`src/rtl/fetch_queue.sv`:
```
// rtl/fetch_queue.sv - instruction-fetch front end: PC generator, fixed-latency imem port, prefetch FIFO
module fetch_queue #(
   parameter int              XLEN       = 32,
   parameter int              FIFO_DEPTH = 4,
   parameter logic [XLEN-1:0] RESET_PC   = '0
) (
   input  logic                          clk,
   input  logic                          rst,
   input  logic                          redirect,
   input  logic [XLEN-1:0]               redirect_pc,
   output logic                          imem_req,
   output logic [XLEN-1:0]               imem_addr,
   input  logic [31:0]                   imem_rdata,
   output logic                          d_valid,
   input  logic                          d_ready,
   output logic [31:0]                   d_inst,
   output logic [XLEN-1:0]               d_pc,
   output logic [$clog2(FIFO_DEPTH):0]   occupancy
);

   localparam int PW = $clog2(FIFO_DEPTH);
   localparam int CW = PW + 1;
   localparam logic [CW:0] DEPTH_W = (CW+1)'(FIFO_DEPTH);

   logic [XLEN-1:0] pc;
   logic [XLEN-1:0] tag;
   logic            pend;
   logic [PW-1:0]   head;
   logic [PW-1:0]   tail;
   logic [CW-1:0]   count;

   logic [31:0]     q_inst [FIFO_DEPTH];
   logic [XLEN-1:0] q_pc4  [FIFO_DEPTH];

   logic            pop;
   logic            push;
   logic [CW:0]     fill;
   logic            unused_lsb;

   // Target low bits are dropped: fetch addresses are always word aligned.
   assign unused_lsb = ^redirect_pc[1:0];

   assign d_valid = (count != '0) & ~redirect;
   assign pop     = d_valid & d_ready;
   // A response is only kept if its request survived and no redirect squashes it now.
   assign push    = pend & ~redirect;

   // Slots committed = stored + in flight, with credit for the slot popped this cycle.
   assign fill     = {1'b0, count} + {{CW{1'b0}}, pend} - {{CW{1'b0}}, pop};
   assign imem_req = ~redirect & (fill < DEPTH_W);
   assign imem_addr = pc;

   assign d_inst    = d_valid ? q_inst[head] : 32'h0;
   assign d_pc      = d_valid ? q_pc4[head]  : '0;
   assign occupancy = count;

   // Control state: PC generation, in-flight tracking and FIFO pointers; redirect flushes all.
   always_ff @(posedge clk or posedge rst) begin
      if (rst) begin
         pc    <= RESET_PC;
         tag   <= RESET_PC;
         pend  <= 1'b0;
         head  <= '0;
         tail  <= '0;
         count <= '0;
      end else if (redirect) begin
         pc    <= {redirect_pc[XLEN-1:2], 2'b00};
         pend  <= 1'b0;
         head  <= '0;
         tail  <= '0;
         count <= '0;
      end else begin
         pend <= imem_req;
         if (imem_req) begin
            tag <= pc;
            pc  <= pc + XLEN'(4);
         end
         if (pop)
            head <= head + PW'(1);
         if (push)
            tail <= tail + PW'(1);
         count <= count + {{(CW-1){1'b0}}, push} - {{(CW-1){1'b0}}, pop};
      end
   end

   // Entry storage: the response is written at the tail together with its own pc+4.
   always_ff @(posedge clk) begin
      if (push) begin
         q_inst[tail] <= imem_rdata;
         q_pc4[tail]  <= tag + XLEN'(4);
      end
   end

endmodule
```
`config.mk`:
```
export PLATFORM = asap7
export DESIGN_NAME = fetch_queue
export DESIGN_NICKNAME = d
export VERILOG_FILES = /design/src/rtl/fetch_queue.sv
export SDC_FILE = /design/constraint.sdc
export NUM_CORES = 1
export LEC_CHECK = 0
export CAP_MARGIN = 5
export CORE_MARGIN = 1.2
export CORE_UTILIZATION = 49
export CORNER = TC
export CTS_CLUSTER_DIAMETER = 40
export CTS_CLUSTER_SIZE = 14
export DETAILED_ROUTE_END_ITERATION = 10
export DONT_BUFFER_PORTS = 1
export PLACE_DENSITY = 0.69
export SETUP_SLACK_MARGIN = 50.0
export SLEW_MARGIN = 20
export SYNTH_ARGS = -nofsm -noshare
export SYNTH_HDL_FRONTEND = slang
export SYNTH_SLANG_ARGS = --single-unit
```
`constraint.sdc`:
```
# times in ps, capacitances in fF
create_clock -name clk -period 339 [get_ports clk]
set_input_delay 67.8 -clock clk [delete_from_list [all_inputs] [get_ports clk]]
set_output_delay 67.8 -clock clk [all_outputs]
set_load 5 [all_outputs]
```
# Word level (Yosys, flattened, before mapping)
# Memories as Yosys holds them, arrays and structs flattened.
# Index checks and enable logic that the tools add are counted.
[word_totals]
register_bits = 72
ram_bits = 256
in_bits = 68
n_memories = 2
[memory_table]
columns = ["name", "words", "word_bits", "read_ports", "rd_ports_with_merged_regs", "write_ports", "line_no", "source"]
rows = [
  ["q_inst", 4, 32, 1, 0, 1, "32", "logic [31:0] q_inst [FIFO_DEPTH];"],
  ["q_pc4", 4, 32, 1, 0, 1, "33", "logic [XLEN-1:0] q_pc4 [FIFO_DEPTH];"],
]
[classes]
addsub = 8
n_lt_le_gt_ge = 1
n_mux = 12
bitwise_logic = 5
reduce_logical = 5
[op_table]
columns = ["operator", "n"]
rows = [
  ["32-bit two-way mux", 4],
  ["32-bit by 3-bit adder with 32-bit output, second input constant", 2],
  ["2-bit two-way mux", 4],
  ["2-bit nonzero test", 3],
  ["2-bit by 1-bit adder with 2-bit output, second input constant", 2],
  ["3-bit by 1-bit adder with 4-bit output", 1],
  ["1-bit AND", 4],
  ["4-bit by 3-bit < comparator with 1-bit output, second input constant", 1],
  ["4-bit by 1-bit subtractor with 4-bit output", 1],
  ["3-bit by 1-bit adder with 3-bit output", 1],
  ["1-bit two-way mux", 3],
  ["3-bit two-way mux", 1],
  ["3-bit nonzero test", 1],
  ["3-bit by 1-bit subtractor with 3-bit output", 1],
  ["2-bit AND reduction", 1],
  ["1-bit NOT", 1],
]

# Longest topological paths before layout
# Gate-level depths: netlist of the first run.
[depth]
ltp_word = 8
ltp_mapped = 10

# Worst setup path after synthesis of the first run
# No wires, ideal clock.
[synth_timing]
path_type = "register -> register"
startpoint = "register tag[15]"
endpoint = "memory q_pc4[2][31]"
setup_ps = 6.8
arrival_time_ps = 344.4
required_time_ps = 332.2
path_slack_ps = -12.2
stages_incl_launch_ff = 8
path_cell_list = "DFFASRHQNx1 -> OR5x1 -> BUFx6f -> OR5x1 -> OR4x2 -> BUFx6f -> OR4x1 -> OA211x2"
[synth_via]
elab_chain_cells = 1
[synth_lines]
columns = ["item", "line_no", "source"]
rows = [
  ["from (decl)", "26", "logic [XLEN-1:0] tag;"],
  ["from (signal assigned)", "75", "tag <= pc;"],
  ["32-bit by 3-bit adder with 32-bit output", "90", "q_pc4[tail] <= tag + XLEN'(4);"],
  ["to (decl)", "33", ""],
]
# Every way passes these cells.

# Worst setup path after layout of the first run
[layout_timing]
startpoint = "register head[0]"
endpoint = "output d_inst[4]"
[layout_via]
elab_chain_cells = 2
[layout_lines]
columns = ["item", "line_no", "source"]
rows = [
  ["from (decl)", "28", "logic [PW-1:0] head;"],
  ["from (signal assigned)", "79", "head <= head + PW'(1);"],
  ["memory 4 x 32 bit", "--", ""],
  ["32-bit two-way mux", "53", "assign d_inst = d_valid ? q_inst[head] : 32'h0;"],
  ["to (decl)", "16", "output logic [31:0] d_inst,"],
]
# Every way passes these cells.

==> out/summary.txt, run 1 <==
Grt total ovfl: 0
Placeable core region: 450.3 um^2
Number of filler instances in the final layout: 2165
Sequential-to-total area share from yosys stat: 0.4344
Final worst path period need: 399.3 ps
Clock input transition at the sequential cells of the worst setup and hold paths: 13 ps
Async S/R FF share, synth: 0.2152
Height of the die: 23.87 um
Slew Limit Fails: 0
Number of maximum-capacitance violations: 0
Worst hold slack across all endpoints: 6.144 ps
Floorplan die width: 23.87 um
Syn. warnings: 1
Prevailing post-synth register cell: DFFHQNx1
Endpoint required time on the critical path: 271 ps
Fraction of final layout cells sized beyond drive strength 1: 0.4103
Final worst-path setup slack: -60.28 ps
Net count, final: 2081
Root buf cell: BUFx8
Clk_skew: 11.40 ps
Final weighted congestion of routability-driven global placement: 0.5599
Pre-antenna DRT Iters: 4
Quantity of I/O buffers inserted on ports: 0
Total Wirelength: 5.641 mm
Static Leak: 249.5 nW
Classification of the worst setup path: register to output port
Util after Layout: 0.6045
H-tree levels: 1
Power density over cell area: 21880 nW/um^2
I/O pin cnt: 169
Clock network latency to the later pin of the worst-skew pair: 97 ps
Total power after layout: 0.005957 W
Peak supply drop: 9.888 mV
Remaining antenna violation count after routing: 0
Synth-to-layout area growth: 20.55%
Worst relative slew slack: 0.5354
Worst EP arrival: 331 ps
Vias in the first global route: 14849
Number of register bits inferred by synthesis: 316
Maximum clock insertion buffer count: 3
Initial DRC Count: 369
DIE AREA: 569.7 um^2
Detailed-route vias per instance: 7.744
Setup violators final: 109
Clock buffers created by TritonCTS: 26
Crit Path Max Fanout: 13
Setup crit start kind: register
Synthesized instance count: 1736
First-pass GRT wire length: 8.117 mm
Post-placement cell count: 1901
Final cell count without fillers: 2174
Count of distinct cell types in the synthesized netlist: 38
Failing checks: negative setup slack
Clk sink count: 316
Pin count of the biggest net entering global routing: 58
Final antenna diode count: 0
Count of cells along the worst register-to-register path: 14
Type of the most critical hold path: input pin to register
Total count of hold-check failures in the final report: 0
Average footprint of a synthesized cell: 0.1301 um^2
Final HPWL DP: 3.284 mm
Post-detailed-route wirelength per cell: 2.595 um
Overall via count from detail_route: 16835
Hold path cells: 2
Mapped cell area: 225.8 um^2
Final Cycle Share: 1.178
Status: complete, but fails checks
Overall routing resource usage: 0.1108
Worst-margin pin slew: 148.7 ps
Worst Setup End Kind: output port
Highest attainable clock frequency: 2504 MHz
Initial core utilization: 0.5015
Residual DRC count: 0
Clock tree from TritonCTS: built
Number of standard-cell rows in the floorplan: 78
Unrepaired setup endpoints after global routing: yes
[critical path: stages, from the launching register on]
cell and delay (ps):
DFFASRHQNx1 58, BUFx6f 24, BUFx12f 19, BUFx12f 18
BUFx12f 24, NAND2x1 11, OA211x2 36, OA21x2 34
[layout make-up]
type	count	area, um^2	share of cell area
clock buffers	33	8.661	0.03181
clock inverters	1	0.1021	0.0003749
inverters	179	8.369	0.03074
multi-input cells	1102	112.7	0.4140
flip-flops and latches	316	98.09	0.3603
well taps	156	4.549	0.01671
tie cells	72	3.149	0.01157
repair buffers	312	36.23	0.1331
repair inverters	3	0.3791	0.001392
[state kept, by name, summed over array words and instances (netlist names)]
register and count:
tail 2, head 2, occupancy 3, q_pc4 120, tag 30, q_inst 128, pend 1, imem_addr 30
[power breakdown]
part | total (W) | leakage (nW) | switching [W] | internal [W]
sequential | 0.00227 | 68.7 | 0.000321 | 0.00195
combinational | 0.00275 | 167 | 0.00129 | 0.00146
clock | 0.000938 | 13.5 | 0.000406 | 0.000531
[timing repair]
| item | in CTS | in global routing |
|---|---|---|
| hold buffers | 129 | 4 |
| cloned | 27 | 18 |
| pin swaps | 90 | 88 |
| endpoints found under the hold margin | 181 | 8 |
| endpoints found under the setup margin | 225 | 256 |
| resized for setup | 145 | 102 |
| setup buffers | 34 | 27 |
[through the flow]
stage / TNS, ps / setup slack [ps] / instance area [um^2]
finish: -3665 / -60.28 / 272.2
global route: -5069 / -73.02 / 272.2
CTS: -2730 / -47.82 / 263.1
detailed placement: 0 / 13.61 / 231.7
global placement: 0 / 15.14 / 231.7
floorplan: -90.12 / -11.99 / 230.0
[synth_stat cells, drive strengths merged (2+ instances only)]
cell type | number | share of area
OA21 | 115 | 0.052
AOI21 | 9 | 0.0046
AND2 | 99 | 0.038
AO32 | 8 | 0.0041
INV | 179 | 0.035
DFFHQN | 248 | 0.32
OR2 | 20 | 0.0077
NAND2 | 163 | 0.063
XNOR2 | 10 | 0.0071
AND4 | 3 | 0.0014
NOR2 | 126 | 0.049
OR3 | 28 | 0.011
DFFASRHQN | 68 | 0.11
AND3 | 40 | 0.015
BUF | 139 | 0.046
OR5 | 7 | 0.0036
OAI21 | 11 | 0.0057
AOI211 | 4 | 0.0031
NOR3 | 2 | 0.0014
AO22 | 17 | 0.0099
AO21 | 230 | 0.089
OA211 | 129 | 0.067
XOR2 | 20 | 0.014
AO31 | 9 | 0.0093
OR4 | 28 | 0.013
AO221 | 16 | 0.010
[final timing paths]
path                                    startpoint                         to  slack (ps)
min in group asynchronous                      rst        tag[31]$_DFFE_PP0P_          19
setup reg to reg            occupancy[2]$_DFF_PP0_         tag[8]$_DFFE_PP0P_         -23
hold / removal                      imem_rdata[12]    q_inst[2][12]$_DFFE_PP_           6
max in group asynchronous                      rst  imem_addr[11]$_DFFE_PP0P_         274
setup / recovery               head[0]$_DFFE_PP0P_                  d_inst[4]         -60
hold reg to reg            q_inst[3][12]$_DFFE_PP_    q_inst[3][12]$_DFFE_PP_          65
[layout by cell type, fill, tap and decap left out, drive strengths merged, types with 28 or more instances in the layout]
cell         n
TIEHI       68
AO21       230
OA211      129
NOR2       127
OR4         29
DFFHQN     248
OR3         28
OA21       115
NAND2      163
AND2        99
INV        183
BUF        345
AND3        40
DFFASRHQN   68
[layer usage]
layer / part of all wire / global-route usage / routed length (um) / vias up
M1: - / - / - / 6296
M2: 0.36 / 0.2557 / 2004 / 9269
M3: 0.50 / 0.2349 / 2799 / 1114
M4: 0.12 / 0.02791 / 659 / 154
M5: 0.032 / 0.01906 / 178 / 2
M6: 0 / 0 / 0 / 0
M7: 0 / 0 / 0 / -
[logic make-up (layout without fill, tap and decap cells)]
kind of cell / count (synthesis) / count (layout) / synth area share
AOI/OAI and AO/OA: 552 / 552 / 0.2581
buffers and inverters: 318 / 528 / 0.08090
adders and majority gates: 1 / 1 / 0.0009039
DFF: 316 / 316 / 0.4344
xor gates and xnor gates: 30 / 30 / 0.02131
and+or+nand+nor: 517 / 519 / 0.2041
other: 2 / 72 / 0.0003874
Power figures use the tool's default switching activity.
==> run 2, diff against run 1 <==
SKIP_LAST_GASP = 1   (was default)
==> run 2 against run 1 <==
Net effect: the flow still finishes with violations (negative setup slack); non-clock buffer count shrank 3; sequential cell count unchanged; first-iteration DRC count decreased by 2.7%; clock skew down 0.12 ps; combinational power shrank 1%; utilization is 0.34 points lower; critical path depth unchanged; power down 0.68%; sequential power hardly changed; critical path type unchanged; largest power group unchanged.
==> out/summary.txt, run 2 (same netlist as run 1, synthesis figures left out) <==
Static Leak: 245.9 nW
Highest attainable clock frequency: 2512 MHz
Type of the most critical hold path: input pin to register
Biggest registers after layout: q_inst: 128 flops, q_pc4: 120 flops
Total Wirelength: 5.586 mm
Design internal power: 0.003909 W
Final weighted congestion of routability-driven global placement: 0.5599
Root buf cell: BUFx8
Pin count of the biggest net entering global routing: 58
Maximum clock insertion buffer count: 3
Final HPWL DP: 3.284 mm
Vias in the first global route: 14865
Final Cycle Share: 1.174
Setup crit start kind: register
Overall routing resource usage: 0.1108
Worst relative slew slack: 0.5334
Post-route setup TNS: -3823 ps
Failing checks: negative setup slack
Crit Path Max Fanout: 13
Fraction of final layout cells sized beyond drive strength 1: 0.4069
Sequential fraction of design power: 0.383
Worst Setup End Kind: output port
Classification of the worst setup path: register to output port
Residual DRC count: 0
Number of flip-flops under the largest register name: 128
Floorplan die width: 23.87 um
DIE AREA: 569.7 um^2
Grt total ovfl: 0
Synth-to-layout area growth: 19.87%
Number of maximum-capacitance violations: 0
Commonest non-fill, non-tap cells in the layout: DFFHQNx1 (248), AO21x1 (230), INVx1 (156)
First-pass GRT wire length: 8.115 mm
Crit-path slowest cell: DFFASRHQNx1
Slew Limit Fails: 0
Initial core utilization: 0.5015
Height of the die: 23.87 um
Register bank with the most flops: q_inst
Net count, final: 2078
Peak supply drop: 9.876 mV
Quantity of I/O buffers inserted on ports: 0
Remaining antenna violation count after routing: 0
Number of standard-cell rows in the floorplan: 78
Worst EP arrival: 330 ps
Buffer and inverter count on the worst path: 4
Unrepaired setup endpoints after global routing: yes
Total count of hold-check failures in the final report: 0
Net switching power figure: 0.002007 W
Final antenna diode count: 0
Placeable core region: 450.3 um^2
Commonest non-fill, non-tap cell in the layout: DFFHQNx1
Final worst-path setup slack: -59.12 ps
Cell-by-cell listing of the critical path: BUFx6f > BUFx12f > BUFx12f > BUFx12f > NAND2x1 > OA211x2 > OA21x2
Setup violators final: 110
Clock network fraction of total power: 0.158
Post-route cell area: 270.7 um^2
Endpoint required time on the critical path: 271 ps
Combinational fraction of design power: 0.458
Clk sink count: 316
Most frequent CP cell: BUFx12f
DP Area: 231.7 um^2
Worst-margin pin slew: 149.3 ps
Detailed-route vias per instance: 7.797
Power density over cell area: 21860 nW/um^2
Clock network latency to the later pin of the worst-skew pair: 97 ps
Status: complete, but fails checks
Clock buffers created by TritonCTS: 26
Switching Share: 0.3392
Largest incremental delay on the critical path: 58 ps
Critical path's top delay family: buffers and inverters
Clock input transition at the sequential cells of the worst setup and hold paths: 13 ps
Pre-antenna DRT Iters: 4
Initial DRC Count: 359
Post-detailed-route wirelength per cell: 2.573 um
Overall via count from detail_route: 16927
H-tree levels: 1
Clock tree from TritonCTS: built
Final worst path period need: 398.1 ps
I/O pin cnt: 169
Clk_skew: 11.28 ps
==> run 2: cell count changes in the layout (fill, tap and decap cells not counted) <==
cell     change
AND2x2       +1
AND2x4       -1
BUFx12f      -6
BUFx2        +2
BUFx3        -1
BUFx4f       -1
BUFx6f       +3
INVx1        +1
INVx3        -1
INVx4        +1
INVx6        -1
NAND2x1      +4
NAND2x2      -4
==> run 2: layout make-up <==
cell class	instances	area, um^2
Timing Repair Buffer	309	35.04
Clock inverter	1	0.1021
Multi-Input combinational cell	1102	112.4
Clock buffer	33	8.661
Tie cell	72	3.149
Fill cell	2182	179.7
Tap cell	156	4.549
Inverter	179	8.311
Sequential cell	316	98.09
Timing Repair inverter	3	0.3791
==> run 2: routing by layer <==
metal,up-vias,wire [um],global-route usage
M7,-,0,0
M6,0,0,0
M5,0,167,0.01928
M4,156,665,0.02791
M3,1136,2769,0.2350
M2,9345,1985,0.2554
M1,6290,-,-
==> run 2: final timing paths <==
path,from,end,slack [ps],depth (start not counted)
hold reg to reg,q_inst[3][5]$_DFFE_PP_,q_inst[3][5]$_DFFE_PP_,65,2
max in group asynchronous,rst,imem_addr[11]$_DFFE_PP0P_,272,4
setup / recovery,head[0]$_DFFE_PP0P_,d_inst[9],-59,7
min in group asynchronous,rst,tag[30]$_DFFE_PP0P_,19,4
setup reg to reg,occupancy[2]$_DFF_PP0_,tag[8]$_DFFE_PP0P_,-26,14
hold / removal,imem_rdata[12],q_inst[2][12]$_DFFE_PP_,6,2
==> run 2: stage by stage <==
| stage | power, W | cells | hold slack, ps | utilization | worst slack (ps) |
|---|---|---|---|---|---|
| 6_report | 0.005917 | 2171 | 6.124 | 0.6011 | -59.12 |
| 3_5_place_dp | 0.004516 | 1901 | 64.53 | 0.5144 | 13.61 |
| 4_1_cts | 0.005752 | 2125 | 0.1044 | 0.5822 | -47.82 |
| 3_3_place_gp | 0.004487 | 1901 | 64.49 | 0.5144 | 15.14 |
| 2_1_floorplan | 0.004262 | 1806 | 61.28 | - | -11.99 |
| 5_1_grt | 0.006091 | 2171 | 0.9594 | 0.6011 | -73.01 |
==> run 2: power groups by stage <==
| stage | Sequential [W] | Clock, W | Combinational, W |
|---|---|---|---|
| floorplan | 0.00227 | 0 | 0.00199 |
| global placement | 0.00228 | 0 | 0.00221 |
| detailed placement | 0.00228 | 0 | 0.00223 |
| CTS | 0.00226 | 0.000943 | 0.00255 |
| global route | 0.00229 | 0.000973 | 0.00282 |
| finish | 0.00227 | 0.000937 | 0.00271 |
==> run 2: repair_timing <==
action / 4_1_cts / 5_1_grt
setup endpoints to repair: 225 / 256
setup buffers: 34 / 28
cloned: 27 / 14
hold endpoints to repair: 181 / 9
pin swaps: 83 / 81
hold buffers: 129 / 4
resized for setup: 128 / 98
